<file path="src/rtl/neuron_host_seq_if.sv">
// Host/engine signal bundle for neuron_host_seq. The master side is the host plus
// the engine model; the slave side is the sequencer itself.
interface neuron_host_seq_if #(
  parameter int unsigned DATA_W = 8,
  parameter int unsigned THR_W  = 16,
  parameter int unsigned RES_W  = 16
) ();
  logic              start;
  logic [THR_W-1:0]  thr_in;
  logic              src_valid;
  logic              src_ready;
  logic [DATA_W-1:0] src_a;
  logic [DATA_W-1:0] src_b;
  logic              chip_sel;
  logic              wr_en;
  logic [DATA_W-1:0] data_a;
  logic [DATA_W-1:0] data_b;
  logic [THR_W-1:0]  threshold;
  logic              threshold_ready;
  logic              output_ready;
  logic [RES_W-1:0]  result_in;
  logic              res_valid;
  logic              res_ready;
  logic [RES_W-1:0]  res_data;
  logic              busy;
  logic              err;

  modport master (
    output start, thr_in, src_valid, src_a, src_b, output_ready, result_in, res_ready,
    input  src_ready, chip_sel, wr_en, data_a, data_b, threshold, threshold_ready,
    input  res_valid, res_data, busy, err
  );

  modport slave (
    input  start, thr_in, src_valid, src_a, src_b, output_ready, result_in, res_ready,
    output src_ready, chip_sel, wr_en, data_a, data_b, threshold, threshold_ready,
    output res_valid, res_data, busy, err
  );
endinterface

</file>
<file path="src/rtl/neuron_host_seq.sv">
// Job sequencer: buffers N_PAIRS operand pairs from the host, bursts them into the
// neuron engine, strobes the threshold, waits (bounded) for the result and hands it back.
// Every output is a register loaded from the next-state decode, so outputs line up
// with the state they belong to and no input reaches an output combinationally.
module neuron_host_seq #(
  parameter int unsigned N_PAIRS = 64,
  parameter int unsigned DATA_W  = 8,
  parameter int unsigned THR_W   = 16,
  parameter int unsigned RES_W   = 16,
  parameter int unsigned TIMEOUT = 255
) (
  input logic             clk,
  input logic             rst,
  neuron_host_seq_if.slave bus
);

  localparam int unsigned IdxW = (N_PAIRS > 1) ? $clog2(N_PAIRS) : 1;
  localparam int unsigned CntW = $clog2(N_PAIRS) + 1;
  localparam int unsigned TmoW = $clog2(TIMEOUT + 1);

  typedef enum logic [2:0] {
    StIdle, StLoad, StBurst, StThresh, StWaitRes, StResult, StGap, StError
  } state_e;

  state_e                state_q, state_d;
  logic [CntW-1:0]       cnt_q, cnt_d;
  logic [TmoW-1:0]       tmo_q, tmo_d;
  logic                  gap_q, gap_d;
  logic [THR_W-1:0]      thr_q;
  logic [2*DATA_W-1:0]   buf_q [N_PAIRS];

  logic                  chip_sel_q, wr_en_q, thr_rdy_q, src_ready_q, res_valid_q;
  logic                  busy_q, err_q;
  logic [DATA_W-1:0]     data_a_q, data_b_q;
  logic [THR_W-1:0]      threshold_q;
  logic [RES_W-1:0]      res_data_q;

  logic                  accept;
  logic                  start_acc;
  logic [IdxW-1:0]       rd_idx;
  logic [2*DATA_W-1:0]   rd_pair;

  assign accept    = (state_q == StLoad) && bus.src_valid && src_ready_q;
  assign start_acc = (state_q == StIdle) && bus.start;

  // Next-state logic; cnt doubles as the load index and the burst index.
  always_comb begin
    state_d = state_q;
    cnt_d   = cnt_q;
    tmo_d   = tmo_q;
    gap_d   = gap_q;
    unique case (state_q)
      StIdle: begin
        if (bus.start) begin
          state_d = StLoad;
          cnt_d   = '0;
        end
      end
      StLoad: begin
        if (accept) begin
          if (cnt_q == CntW'(N_PAIRS - 1)) begin
            state_d = StBurst;
            cnt_d   = '0;
          end else begin
            cnt_d = cnt_q + 1'b1;
          end
        end
      end
      StBurst: begin
        if (cnt_q == CntW'(N_PAIRS - 1)) begin
          state_d = StThresh;
          cnt_d   = '0;
        end else begin
          cnt_d = cnt_q + 1'b1;
        end
      end
      StThresh: begin
        state_d = StWaitRes;
        tmo_d   = '0;
      end
      StWaitRes: begin
        // A result arriving on the last allowed cycle still wins over the timeout.
        if (bus.output_ready) begin
          state_d = StResult;
        end else if (tmo_q == TmoW'(TIMEOUT - 1)) begin
          state_d = StError;
        end else begin
          tmo_d = tmo_q + 1'b1;
        end
      end
      StResult: begin
        if (res_valid_q && bus.res_ready) begin
          state_d = StGap;
          gap_d   = 1'b0;
        end
      end
      StGap: begin
        if (gap_q) begin
          state_d = StIdle;
        end else begin
          gap_d = 1'b1;
        end
      end
      StError: begin
        state_d = StGap;
        gap_d   = 1'b0;
      end
      default: state_d = StIdle;
    endcase
  end

  // Operand for the next burst cycle; bypass covers a pair written on the same edge.
  always_comb begin
    rd_idx  = cnt_d[IdxW-1:0];
    rd_pair = buf_q[rd_idx];
    if (accept && (cnt_q[IdxW-1:0] == rd_idx)) begin
      rd_pair = {bus.src_a, bus.src_b};
    end
  end

  // Pair buffer; intentionally not reset.
  always_ff @(posedge clk) begin
    if (accept) begin
      buf_q[cnt_q[IdxW-1:0]] <= {bus.src_a, bus.src_b};
    end
  end

  // State, counters and registered outputs.
  always_ff @(posedge clk or posedge rst) begin
    if (rst) begin
      state_q     <= StIdle;
      cnt_q       <= '0;
      tmo_q       <= '0;
      gap_q       <= 1'b0;
      thr_q       <= '0;
      chip_sel_q  <= 1'b0;
      wr_en_q     <= 1'b0;
      thr_rdy_q   <= 1'b0;
      src_ready_q <= 1'b0;
      res_valid_q <= 1'b0;
      busy_q      <= 1'b0;
      err_q       <= 1'b0;
      data_a_q    <= '0;
      data_b_q    <= '0;
      threshold_q <= '0;
      res_data_q  <= '0;
    end else begin
      state_q     <= state_d;
      cnt_q       <= cnt_d;
      tmo_q       <= tmo_d;
      gap_q       <= gap_d;
      if (start_acc) begin
        thr_q <= bus.thr_in;
      end
      chip_sel_q  <= (state_d == StBurst) || (state_d == StThresh) || (state_d == StWaitRes);
      wr_en_q     <= (state_d == StBurst);
      thr_rdy_q   <= (state_d == StThresh);
      src_ready_q <= (state_d == StLoad);
      res_valid_q <= (state_d == StResult);
      busy_q      <= (state_d != StIdle);
      if (state_d == StBurst) begin
        {data_a_q, data_b_q} <= rd_pair;
      end else begin
        {data_a_q, data_b_q} <= '0;
      end
      if (state_d == StIdle) begin
        threshold_q <= '0;
      end else if (state_d == StThresh) begin
        threshold_q <= thr_q;
      end
      if ((state_q == StWaitRes) && bus.output_ready) begin
        res_data_q <= bus.result_in;
      end
      if (start_acc) begin
        err_q <= 1'b0;
      end else if (state_d == StError) begin
        err_q <= 1'b1;
      end
    end
  end

  assign bus.src_ready       = src_ready_q;
  assign bus.chip_sel        = chip_sel_q;
  assign bus.wr_en           = wr_en_q;
  assign bus.data_a          = data_a_q;
  assign bus.data_b          = data_b_q;
  assign bus.threshold       = threshold_q;
  assign bus.threshold_ready = thr_rdy_q;
  assign bus.res_valid       = res_valid_q;
  assign bus.res_data        = res_data_q;
  assign bus.busy            = busy_q;
  assign bus.err             = err_q;

endmodule
</file>
<file path="src/flat_wrapper.sv">
// flat-port wrapper written by rule: the top's interface ports become plain ports
module neuron_host_seq_flat 
#(
  parameter int unsigned N_PAIRS = 64,
  parameter int unsigned DATA_W  = 8,
  parameter int unsigned THR_W   = 16,
  parameter int unsigned RES_W   = 16,
  parameter int unsigned TIMEOUT = 255
)
  (clk, rst, bus_start, bus_thr_in, bus_src_valid, bus_src_a, bus_src_b, bus_output_ready, bus_result_in, bus_res_ready, bus_src_ready, bus_chip_sel, bus_wr_en, bus_data_a, bus_data_b, bus_threshold, bus_threshold_ready, bus_res_valid, bus_res_data, bus_busy, bus_err);
  neuron_host_seq_if #(.DATA_W(DATA_W), .THR_W(THR_W), .RES_W(RES_W)) bus_i ();
  input logic clk;
  input logic rst;
  input wire logic [$bits(bus_i.start)-1:0] bus_start;
  input wire logic [$bits(bus_i.thr_in)-1:0] bus_thr_in;
  input wire logic [$bits(bus_i.src_valid)-1:0] bus_src_valid;
  input wire logic [$bits(bus_i.src_a)-1:0] bus_src_a;
  input wire logic [$bits(bus_i.src_b)-1:0] bus_src_b;
  input wire logic [$bits(bus_i.output_ready)-1:0] bus_output_ready;
  input wire logic [$bits(bus_i.result_in)-1:0] bus_result_in;
  input wire logic [$bits(bus_i.res_ready)-1:0] bus_res_ready;
  output wire logic [$bits(bus_i.src_ready)-1:0] bus_src_ready;
  output wire logic [$bits(bus_i.chip_sel)-1:0] bus_chip_sel;
  output wire logic [$bits(bus_i.wr_en)-1:0] bus_wr_en;
  output wire logic [$bits(bus_i.data_a)-1:0] bus_data_a;
  output wire logic [$bits(bus_i.data_b)-1:0] bus_data_b;
  output wire logic [$bits(bus_i.threshold)-1:0] bus_threshold;
  output wire logic [$bits(bus_i.threshold_ready)-1:0] bus_threshold_ready;
  output wire logic [$bits(bus_i.res_valid)-1:0] bus_res_valid;
  output wire logic [$bits(bus_i.res_data)-1:0] bus_res_data;
  output wire logic [$bits(bus_i.busy)-1:0] bus_busy;
  output wire logic [$bits(bus_i.err)-1:0] bus_err;
  assign bus_i.start = bus_start;
  assign bus_i.thr_in = bus_thr_in;
  assign bus_i.src_valid = bus_src_valid;
  assign bus_i.src_a = bus_src_a;
  assign bus_i.src_b = bus_src_b;
  assign bus_i.output_ready = bus_output_ready;
  assign bus_i.result_in = bus_result_in;
  assign bus_i.res_ready = bus_res_ready;
  assign bus_src_ready = bus_i.src_ready;
  assign bus_chip_sel = bus_i.chip_sel;
  assign bus_wr_en = bus_i.wr_en;
  assign bus_data_a = bus_i.data_a;
  assign bus_data_b = bus_i.data_b;
  assign bus_threshold = bus_i.threshold;
  assign bus_threshold_ready = bus_i.threshold_ready;
  assign bus_res_valid = bus_i.res_valid;
  assign bus_res_data = bus_i.res_data;
  assign bus_busy = bus_i.busy;
  assign bus_err = bus_i.err;
  neuron_host_seq #(.N_PAIRS(N_PAIRS), .DATA_W(DATA_W), .THR_W(THR_W), .RES_W(RES_W), .TIMEOUT(TIMEOUT)) u_core (.clk(clk), .rst(rst), .bus(bus_i));
endmodule
</file>
<file path="config.mk">
export PLATFORM = ihp-sg13g2
export DESIGN_NAME = neuron_host_seq_flat
export DESIGN_NICKNAME = d
export VERILOG_FILES = /design/src/rtl/neuron_host_seq_if.sv /design/src/rtl/neuron_host_seq.sv /design/src/flat_wrapper.sv
export SDC_FILE = /design/constraint.sdc
export NUM_CORES = 1
export LEC_CHECK = 0
export ABC_AREA = 1
export BUFFER_PORTS_ARGS = -buffer_cell sg13g2_buf_2
export CAP_MARGIN = 20
export CORE_MARGIN = 24
export CORE_UTILIZATION = 47
export CTS_CLUSTER_SIZE = 5
export DETAILED_ROUTE_END_ITERATION = 8
export SKIP_LAST_GASP = 1
export SYNTH_ARGS = -nofsm -noshare
export SYNTH_HDL_FRONTEND = slang
export SYNTH_SLANG_ARGS = --single-unit
</file>
<file path="constraint.sdc">
create_clock -name clk -period 2.7 [get_ports clk]
set_input_delay 0.27 -clock clk [delete_from_list [all_inputs] [get_ports clk]]
set_output_delay 0.27 -clock clk [all_outputs]
set_load 0.005 [all_outputs]
</file>
==> flow_metrics.py, run 1 <==
metrics = {
    "run_status": {
        "run_status": "complete, but fails checks",
        "violations": "max-fanout violations",
    },
    "clock_tree": {
        "clock_tree.root_cell": "buf_16",
        "clockBufferDepth": 4,
        "htree_num_levels": 5,
        "cts_tree": "done",
        "path_clk_slew_ns": 0.02,
        "clk_latency_ns": 0.43,
        "cts-buffers-inserted": 272,
        "clock-sinks": 1114,
    },
    "power_and_ir_drop": {
        "vdd_ir_drop_max_v": 0.0450,
        "leakage_uw": 6.54,
        "power_density_nw_per_um2": 445,
    },
    "setup_path": {
        "r2r_slack_ns": 0.16,
        "endpoint_kind": "flip-flop",
        "critPathKind": "flip-flop to flip-flop",
        "cp-start-kind": "flip-flop",
        "arrival_ns": 2.85,
        "path_delay_family": "simple AND/OR/NAND/NOR gates",
        "max_stage_delay_ns": 0.27,
        "path_buf_inv": 6,
        "rr_startpoint": "u_core.state_q[1]",
        "crit_path_max_fanout": 8,
        "worstRegToRegCells": 15,
        "crit_top_cell": "nand3_1",
        "required_ns": 3.01,
        "crit_slowest_cell": "nand3_1",
        "rr_endpoint": "u_core.bus.data_a[6]",
        "path_cells": "buf_1, nand3_1, nand2_2, o21ai_1, nand2_2, buf_8, buf_8, buf_2, buf_2, buf_1, nand3_1, nand3_1, nand3_1, nand2_2, a21oi_2",
    },
    "global_route": {
        "grt_util_metal3_pct": 19.0,
        "grt_overflow_total": 0,
        "busiest_layer": "Metal2",
        "antenna_found_initial": 0,
        "grt_pass1_wl_microns": 344000,
        "grt_util_metal4_pct": 0.292,
        "grt_use_metal2_pct": 25.0,
        "grt_use_total_pct": 11.0,
        "grt_max_degree": 17,
        "grt_pass1_vias": 47400,
    },
    "route": {
        "vias_per_cell": 5.87,
        "drc": 0,
        "drt_iter0_drc": 2663,
        "routedWlPerCell_microns": 28.8,
        "wirelength_microns": 231000,
        "ant_nets": 0,
        "first_pass_iters": 5,
        "vias": 47200,
    },
    "placement": {
        "portBuffers": 108,
        "dpl-instance-area_sq_um": 110000,
        "gp_congestion": 0.520,
        "hpwl_microns": 176000,
        "dp_slack_ns": 0.0836,
    },
    "sta": {
        "tns_ns": 0,
        "drv_slew": 0,
        "rsz0062_at_grt": "true",
        "drv_fanout": 1,
        "hold_viol": 0,
        "fin_crit_sh_pct": 94.0,
        "achievable-frequency_mhz": 394,
        "finalWorstSetupSlack_ns": 0.163,
        "tightest_slew_ns": 0.695,
        "period_minus_slack_ns": 2.54,
        "setup_violations": 0,
        "fin_worst_skew_ns": 0.0116,
        "slew-limit-headroom_pct": 72.3,
    },
    "cells_and_area": {
        "drive_above_1_share_pct": 8.25,
        "num_antenna_cells": 0,
        "post-route-util_pct": 57.1,
        "area_delta_synth_final_pct": 19.9,
        "design_area_sq_um": 123000,
        "finalNetCount": 8089,
    },
    "logic_synthesis": {
        "postSynthCellCount": 6267,
        "yosysTopAreaCellShare_pct": 53.3,
        "synth_largest_area_cell": "dfrbpq_1",
        "synth_area_leaders": "dfrbpq_1 53%, o21ai_1 9.6%, nand2_1 8.9%",
        "syn_area_sq_um": 102000,
        "syn_area_per_cell_sq_um": 16.3,
        "ys_types": 31,
        "yosysWarnings": 1,
        "synth_seq_area_share_pct": 53.3,
        "ys_ff_latch": 1114,
    },
    "floorplanning": {
        "initial_core_util_pct": 47.6,
        "num_rows": 122,
        "ios": 109,
        "chipWidth_microns": 515,
        "n_tap_cell": 0,
        "die-area_sq_um": 265000,
        "die_y_microns": 515,
        "core_region_area_sq_um": 215000,
    },
    "worst_hold_path": {
        "worstHoldPathCells": 4,
        "min-delay-start": "bus_res_ready",
        "hold_path_end": "u_core.bus.res_valid",
        "min_path_type": "input port to flip-flop",
    },
    "job": {
        "maxCapViolCount": 0,
    },
}
## tightest hold or removal path, stage by stage
cell,delay [ns]
buf_2,0.05
nand2_1,0.08
nand2_1,0.07
o21ai_1,0.07
## sequential cells by signal (all words and copies together), names as in the netlist, 3 cells and up
signal                count
u_core.tmo_q              8
u_core.bus.data_b         8
u_core.bus.threshold     16
u_core.buf_q           1024
u_core.state_q            3
u_core.bus.res_data      16
u_core.bus.data_a         8
u_core.cnt_q              7
u_core.thr_q             16
## repair_timing
item / in CTS / in global routing
resized for setup: 0 / 12
endpoints found under the setup margin: 0 / 15
setup buffers: 0 / 5
endpoints found under the hold margin: 34 / 0
hold buffers: 33 / 0
## worst max path at each step
| stage | start | end | depth (start not counted) |
|---|---|---|---|
| 6_report | u_core.state_q[1] | u_core.bus.data_a[6] | 15 |
| 5_1_grt | u_core.state_q[1] | u_core.bus.data_b[5] | 18 |
| 4_1_cts | u_core.state_q[1] | u_core.bus.data_b[5] | 17 |
| 3_5_place_dp | bus_src_valid | u_core.bus.data_b[5] | 19 |
| 3_3_place_gp | bus_src_valid | u_core.bus.data_a[6] | 18 |
| 2_1_floorplan | rst | u_core.bus.busy | 1 |
## synthesized netlist by cell type, drive strengths merged
| cell | instances |
|---|---|
| nand2 | 1290 |
| a21oi | 161 |
| a21o | 1 |
| xnor2 | 1 |
| nand2b | 626 |
| nand3b | 132 |
| and2 | 1 |
| o21ai | 1088 |
| mux2 | 32 |
| buf | 655 |
| nor2 | 86 |
| nor3 | 20 |
| inv | 158 |
| dfrbpq | 1114 |
| nand3 | 877 |
| nor4 | 2 |
| nor2b | 22 |
| tiehi | 1 |
## through the flow
step	instances	total power, uW	hold WS (ns)
after detailed placement	7723	33800	0.278
final	8035	54600	0.162
after global routing	8035	56400	0.0620
after global placement	7722	33700	0.274
after CTS	8030	54500	0.0240
after floorplan	7290	32300	0.266
## where the power goes
group | internal (uW) | switching, uW
Clock | 14600 | 6070
Combinational | 3490 | 6800
Sequential | 23300 | 255
## routing by layer
metal | up-vias | wire [microns]
Metal1 | 24200 | -
Metal2 | 21800 | 113000
Metal4 | 33 | 8380
Metal5 | - | 1180
Metal3 | 1153 | 109000
## cell type report
type	instances	area, sq um
fillers	11400	92300
multi-input cells	4339	38200
tie cells	1024	7430
flip-flops and latches	1114	54600
repair buffers	1126	9350
clock inverters	1	5.44
clock buffers	273	12400
inverters	158	918
## cell usage in the layout, fill, tap and decap left out
cell type,n
nand3_1,877
inv_4,6
nor2_2,6
a21oi_1,120
nand2_1,1248
inv_8,1
tiehi,1024
buf_1,830
dlygate4sd3_1,33
nor3_2,2
dfrbpq_1,1114
nand2b_2,18
nor2b_1,18
nor3_1,18
mux2_1,32
nand3b_1,132
o21ai_1,1088
nand2_2,42
buf_2,225
inv_1,145
xnor2_1,1
inv_2,7
nor4_1,2
buf_16,273
nor2b_2,4
nand2b_1,608
buf_8,21
a21oi_2,41
a21o_1,1
buf_4,17
nor2_1,80
and2_1,1
## cells by family (layout without fill, tap and decap cells)
kind of cell | after synthesis | count (layout) | share of synthesized area (%)
buffers and inverters | 813 | 1558 | 9.43
AO/OA/AOI/OAI | 1250 | 1250 | 11.3
XOR/XNOR | 1 | 1 | 0.0142
flip-flops | 1114 | 1114 | 53.3
AND/OR/NAND/NOR | 3056 | 3056 | 25.4
multiplexers | 32 | 32 | 0.567
other | 1 | 1024 | 0.00709
No activity file was read; power rests on OpenSTA's default activity.
==> inputs of run 2 (changes only) <==
Settings changed: CORE_UTILIZATION 47 to 60, PLACE_DENSITY set to 0.8.
==> flow_metrics.py, run 2 (synthesis results as in run 1) <==
metrics = {
    "clock_tree": {
        "cts_tree": "done",
        "cts-buffers-inserted": 272,
        "htree_num_levels": 5,
        "clockBufferDepth": 4,
        "clk_latency_ns": 0.43,
        "clock_tree.root_cell": "buf_16",
        "path_clk_slew_ns": 0.02,
        "clock-sinks": 1114,
    },
    "placement": {
        "dpl-instance-area_sq_um": 110000,
        "gp_congestion": 0.553,
        "portBuffers": 108,
        "hpwl_microns": 174000,
    },
    "floorplanning": {
        "die-area_sq_um": 213000,
        "ios": 109,
        "n_tap_cell": 0,
        "die_y_microns": 461,
        "num_rows": 108,
        "initial_core_util_pct": 60.8,
        "chipWidth_microns": 461,
        "core_region_area_sq_um": 169000,
    },
    "sta": {
        "fin_crit_sh_pct": 94.7,
        "drv_slew": 0,
        "tns_ns": 0,
        "drv_fanout": 2,
        "hold_viol": 0,
        "hold_ws_ns": 0.139,
        "slew-limit-headroom_pct": 78.6,
        "achievable-frequency_mhz": 391,
        "tightest_slew_ns": 0.537,
        "setup_violations": 0,
        "period_minus_slack_ns": 2.56,
        "fin_worst_skew_ns": 0.0134,
    },
    "cells_and_area": {
        "multi_input_area_sq_um": 38200,
        "drive_above_1_share_pct": 8.13,
        "final_common_cell": "nand2_1",
        "fill_cells": 7218,
        "register_area_sq_um": 54600,
        "area_delta_synth_final_pct": 19.7,
        "finalNetCount": 8064,
        "design_area_sq_um": 123000,
        "largest_reg_flops": 1024,
        "most-common-layout-cells": "1247 x nand2_1, 1113 x dfrbpq_1, 1088 x o21ai_1, 1024 x tiehi, 877 x nand3_1",
    },
    "run_status": {
        "violations": "max-fanout violations",
        "run_status": "complete, but fails checks",
    },
    "global_route": {
        "grt_max_degree": 17,
        "grt_util_metal4_pct": 1.23,
        "grt_pass1_vias": 47500,
        "grt_overflow_total": 0,
        "busiest_layer": "Metal2",
        "grt_pass1_wl_microns": 351000,
        "antenna_found_initial": 0,
        "grt_use_metal2_pct": 33.1,
        "grt_util_metal3_pct": 21.9,
        "grt_use_total_pct": 13.8,
    },
    "route": {
        "ant_nets": 0,
        "drc": 0,
        "vias_per_cell": 6.19,
        "drt_iter0_drc": 3720,
        "vias": 49600,
        "routedWlPerCell_microns": 29.3,
        "first_pass_iters": 5,
        "wirelength_microns": 235000,
    },
    "power_and_ir_drop": {
        "p_switching_uw": 13200,
        "power_density_nw_per_um2": 446,
        "seq_power_share_pct": 43.2,
        "vdd_ir_drop_max_v": 0.0160,
        "switching_share_pct": 24.2,
        "leakage_uw": 3.74,
        "power_frac_comb_pct": 19.1,
        "clockPowerShare_pct": 37.7,
        "internal_power_uw": 41400,
    },
    "job": {
        "maxCapViolCount": 0,
    },
    "setup_path": {
        "critPathKind": "flip-flop to flip-flop",
        "endpoint_kind": "flip-flop",
        "arrival_ns": 2.85,
        "cp-start-kind": "flip-flop",
        "required_ns": 3.00,
        "max_stage_delay_ns": 0.28,
        "crit_path_max_fanout": 8,
        "path_cells": "nand2_2, nor2_2, nor2b_2, nor2b_2, nand2_2, buf_2, buf_2, buf_1, buf_2, nand2b_1, nand3_1, nand3_1, nand3_1, nand3_1, nand3_1, a21oi_2",
        "crit_slowest_cell": "dfrbpq_1",
        "crit_top_cell": "nand3_1",
    },
    "worst_hold_path": {
        "min_path_type": "input port to flip-flop",
    },
}
==> run 2: cell count changes in the layout (fill, tap and decap cells not counted), sizes merged <==
cell	before	now
buf	1366	1341
antennanp	0	3
==> run 2: worst paths after layout <==
path,cells past startpoint,startpoint,to,slack [ns]
worst min register to register,2,u_core.buf_q[0][10],u_core.buf_q[0][10],0.28
worst max register to register,16,u_core.cnt_q[1],u_core.bus.data_b[0],0.14
worst min-delay path,4,bus_res_ready,u_core.bus.res_valid,0.14
min in group asynchronous,2,rst,u_core.bus.src_ready,0.30
max in group asynchronous,5,rst,u_core.bus.data_a[2],1.64
worst max-delay path,16,u_core.cnt_q[1],u_core.bus.data_b[0],0.14
==> run 2: repair_timing <==
action                                  4_1_cts  5_1_grt
hold buffers                                 33        0
setup buffers                                 0        4
pin swaps                                     1        4
resized for setup                             1       13
hold endpoints to repair                     33        0
endpoints found under the setup margin        2       15
==> run 2: final cells by class <==
cell class	count	area share, %
sequential	1114	44.5
clock buffer	273	10.1
antenna	3	0.0133
inverter	158	0.746
clock inverter	1	0.00444
multi-input combinational	4339	31.1
tie	1024	6.06
timing repair buffer	1101	7.42
==> run 2: critical path: cells and delay by family (launching register included) <==
family	cells	cell delay, ns
and+or+nand+nor	11	1.26
buffers and inverters	4	0.79
DFF	1	0.28
AOI/OAI and AO/OA	1	0.08
==> run 2: power groups by stage <==
stage / Combinational (uW) / Sequential (uW) / Clock [uW]
3_3_place_gp: 9740 / 23700 / 0
4_1_cts: 10200 / 23600 / 20600
6_report: 10400 / 23600 / 20600
2_1_floorplan: 8670 / 23600 / 0
5_1_grt: 11300 / 23600 / 21300
3_5_place_dp: 9970 / 23700 / 0
==> run 2: through the flow <==
stage               setup WS [ns]  power (uW)  utilization, %  cells
CTS                        0.0492       54300            72.7   8006
global placement            0.134       33500            65.0   7695
detailed placement       -0.00130       33700            65.0   7699
global route              -0.0108       56200            72.7   8010
floorplan                   0.667       32300               -   7290
finish                      0.143       54700            72.8   8013
==> run 2: metal layers <==
layer   vias up  wire (microns)  part of all wire (%)
Metal5        -            1130                  0.48
Metal4       60           18600                   7.9
Metal3     2439          102000                    44
Metal2    22900          113000                    48
Metal1    24100               -                     -
==> inputs of run 3 (changes only) <==
Settings changed: CORE_ASPECT_RATIO set to 1.4.
==> flow_metrics.py, run 3 (synthesis results as in run 1) <==
metrics = {
    "sta": {
        "achievable-frequency_mhz": 386,
        "hold_viol": 0,
        "period_minus_slack_ns": 2.59,
        "fin_crit_sh_pct": 96.0,
        "finalWorstSetupSlack_ns": 0.109,
        "fin_worst_skew_ns": 0.0148,
        "setup_violations": 0,
        "rsz0062_at_grt": "true",
        "slew-limit-headroom_pct": 78.4,
        "drv_fanout": 1,
        "tns_ns": 0,
        "drv_slew": 0,
        "tightest_slew_ns": 0.541,
    },
    "job": {
        "maxCapViolCount": 0,
    },
    "route": {
        "routedWlPerCell_microns": 29.6,
        "wirelength_microns": 239000,
        "vias": 50900,
        "first_pass_iters": 5,
        "drc": 0,
        "vias_per_cell": 6.33,
        "metal3_length_microns": 92900,
        "ant_nets": 0,
        "drt_iter0_drc": 4198,
        "dr_wl_metal4_microns": 23800,
        "wl_metal2_microns": 121000,
    },
    "global_route": {
        "grt_overflow_total": 0,
        "grt_use_total_pct": 14.1,
        "grt_pass1_wl_microns": 353000,
        "grt_max_degree": 17,
        "antenna_found_initial": 1,
        "grt_pass1_vias": 47200,
    },
    "setup_path": {
        "cp-start-kind": "flip-flop",
        "crit_top_cell": "nand3_1",
        "rr_startpoint": "u_core.state_q[0]",
        "critPathKind": "flip-flop to flip-flop",
        "crit_slowest_cell": "dfrbpq_1",
        "arrival_ns": 2.89,
        "max_stage_delay_ns": 0.29,
        "crit_path_max_fanout": 8,
        "path_cells": "inv_8, nor3_2, nand2_2, nand2_2, nand2_1, nand2_1, buf_2, buf_1, buf_1, nand3_1, nand3_1, nand3_1, nand3_1, nand3_1, buf_4, a21oi_2",
        "worstRegToRegCells": 16,
        "required_ns": 3.00,
        "endpoint_kind": "flip-flop",
        "critPathLaunch": "u_core.state_q[0]",
    },
    "floorplanning": {
        "chipWidth_microns": 397,
        "core_region_area_sq_um": 169000,
        "num_rows": 128,
        "initial_core_util_pct": 60.7,
        "die_y_microns": 537,
        "ios": 109,
        "n_tap_cell": 0,
        "die-area_sq_um": 213000,
    },
    "cells_and_area": {
        "largest_reg_flops": 1024,
        "post-route-util_pct": 73.0,
        "final_common_cell": "nand2_1",
        "finalNetCount": 8103,
        "area_delta_synth_final_pct": 20.3,
        "drive_above_1_share_pct": 8.45,
        "finalNonFillerCells": 8049,
        "fill_cells": 7185,
        "num_antenna_cells": 0,
        "most-common-layout-cells": "1249 x nand2_1, 1114 x dfrbpq_1, 1088 x o21ai_1, 1024 x tiehi, 877 x nand3_1",
    },
    "clock_tree": {
        "clockBufferDepth": 4,
        "cts-buffers-inserted": 272,
        "clock_tree.root_cell": "buf_16",
        "clock-sinks": 1114,
        "cts_tree": "done",
        "htree_num_levels": 5,
        "path_clk_slew_ns": 0.02,
        "clk_latency_ns": 0.44,
    },
    "power_and_ir_drop": {
        "power_density_nw_per_um2": 446,
        "p_total_uw": 55000,
        "p_switching_uw": 13200,
        "power_frac_comb_pct": 19.5,
        "leakage_uw": 3.74,
        "internal_power_uw": 41800,
        "seq_power_share_pct": 42.9,
        "clockPowerShare_pct": 37.5,
        "switching_share_pct": 24.1,
        "vdd_ir_drop_max_v": 0.0185,
    },
    "placement": {
        "placed_cells": 7736,
        "dp_slack_ns": 0.0955,
        "gp_congestion": 0.545,
        "hpwl_microns": 175000,
        "portBuffers": 108,
    },
    "run_status": {
        "violations": "max-fanout violations",
        "run_status": "complete, but fails checks",
    },
    "worst_hold_path": {
        "min-delay-start": "bus_output_ready",
        "worstHoldPathCells": 4,
        "min_path_type": "input port to flip-flop",
    },
}
==> run 3: final cells by class <==
cell class	instances	area, sq um	share of cell area, %
Clock inverter	1	5.44	0.00442
Inverter	158	914	0.742
Multi-Input combinational cell	4339	38200	31.0
Sequential cell	1114	54600	44.3
Clock buffer	273	12400	10.1
Timing Repair Buffer	1140	9720	7.89
Tie cell	1024	7430	6.03
==> run 3: per-layer routing <==
layer | vias to the layer above | track usage, % | part of all wire, %
Metal1 | 24300 | - | -
Metal3 | 2919 | 19.6 | 39
Metal5 | - | 0.0712 | 0.29
Metal4 | 45 | 1.44 | 10
Metal2 | 23700 | 37.1 | 51
==> run 3: repair_timing <==
item / CTS / global route
resized for setup: 0 / 5
endpoints found under the setup margin: 0 / 12
endpoints found under the hold margin: 31 / 1
hold buffers: 31 / 1
setup buffers: 0 / 7
==> run 3: stage by stage <==
stage / hold WS [ns] / cell area (sq um)
after floorplan: 0.266 / 110000
after global placement: 0.275 / 110000
after detailed placement: 0.278 / 110000
after CTS: 0.00363 / 123000
after global routing: 0.0300 / 123000
final: 0.109 / 123000
==> run 3: path summary, 6_finish.rpt <==
| kind | end | slack (ns) |
|---|---|---|
| worst min register to register | u_core.buf_q[15][6] | 0.28 |
| worst max-delay path | u_core.bus.data_a[2] | 0.11 |
| max in group asynchronous | u_core.bus.threshold[8] | 1.75 |
| worst min-delay path | u_core.bus.err | 0.11 |
| min in group asynchronous | u_core.bus.data_b[2] | 0.32 |
| worst max register to register | u_core.bus.data_a[2] | 0.11 |
==> run 3: power by group through the flow <==
| stage | Sequential (uW) | Combinational [uW] | Clock, uW |
|---|---|---|---|
| floorplan | 23600 | 8670 | 0 |
| global placement | 23700 | 10100 | 0 |
| detailed placement | 23700 | 10200 | 0 |
| CTS | 23600 | 10500 | 20600 |
| global route | 23600 | 11600 | 21300 |
| finish | 23600 | 10700 | 20600 |
==> run 3: worst max-delay path, delay by kind of cell, from the launching register on <==
kind	cells	cell delay, ns
simple gates	10	1.29
compound gates	1	0.05
buf+inv	5	0.83
flops	1	0.29
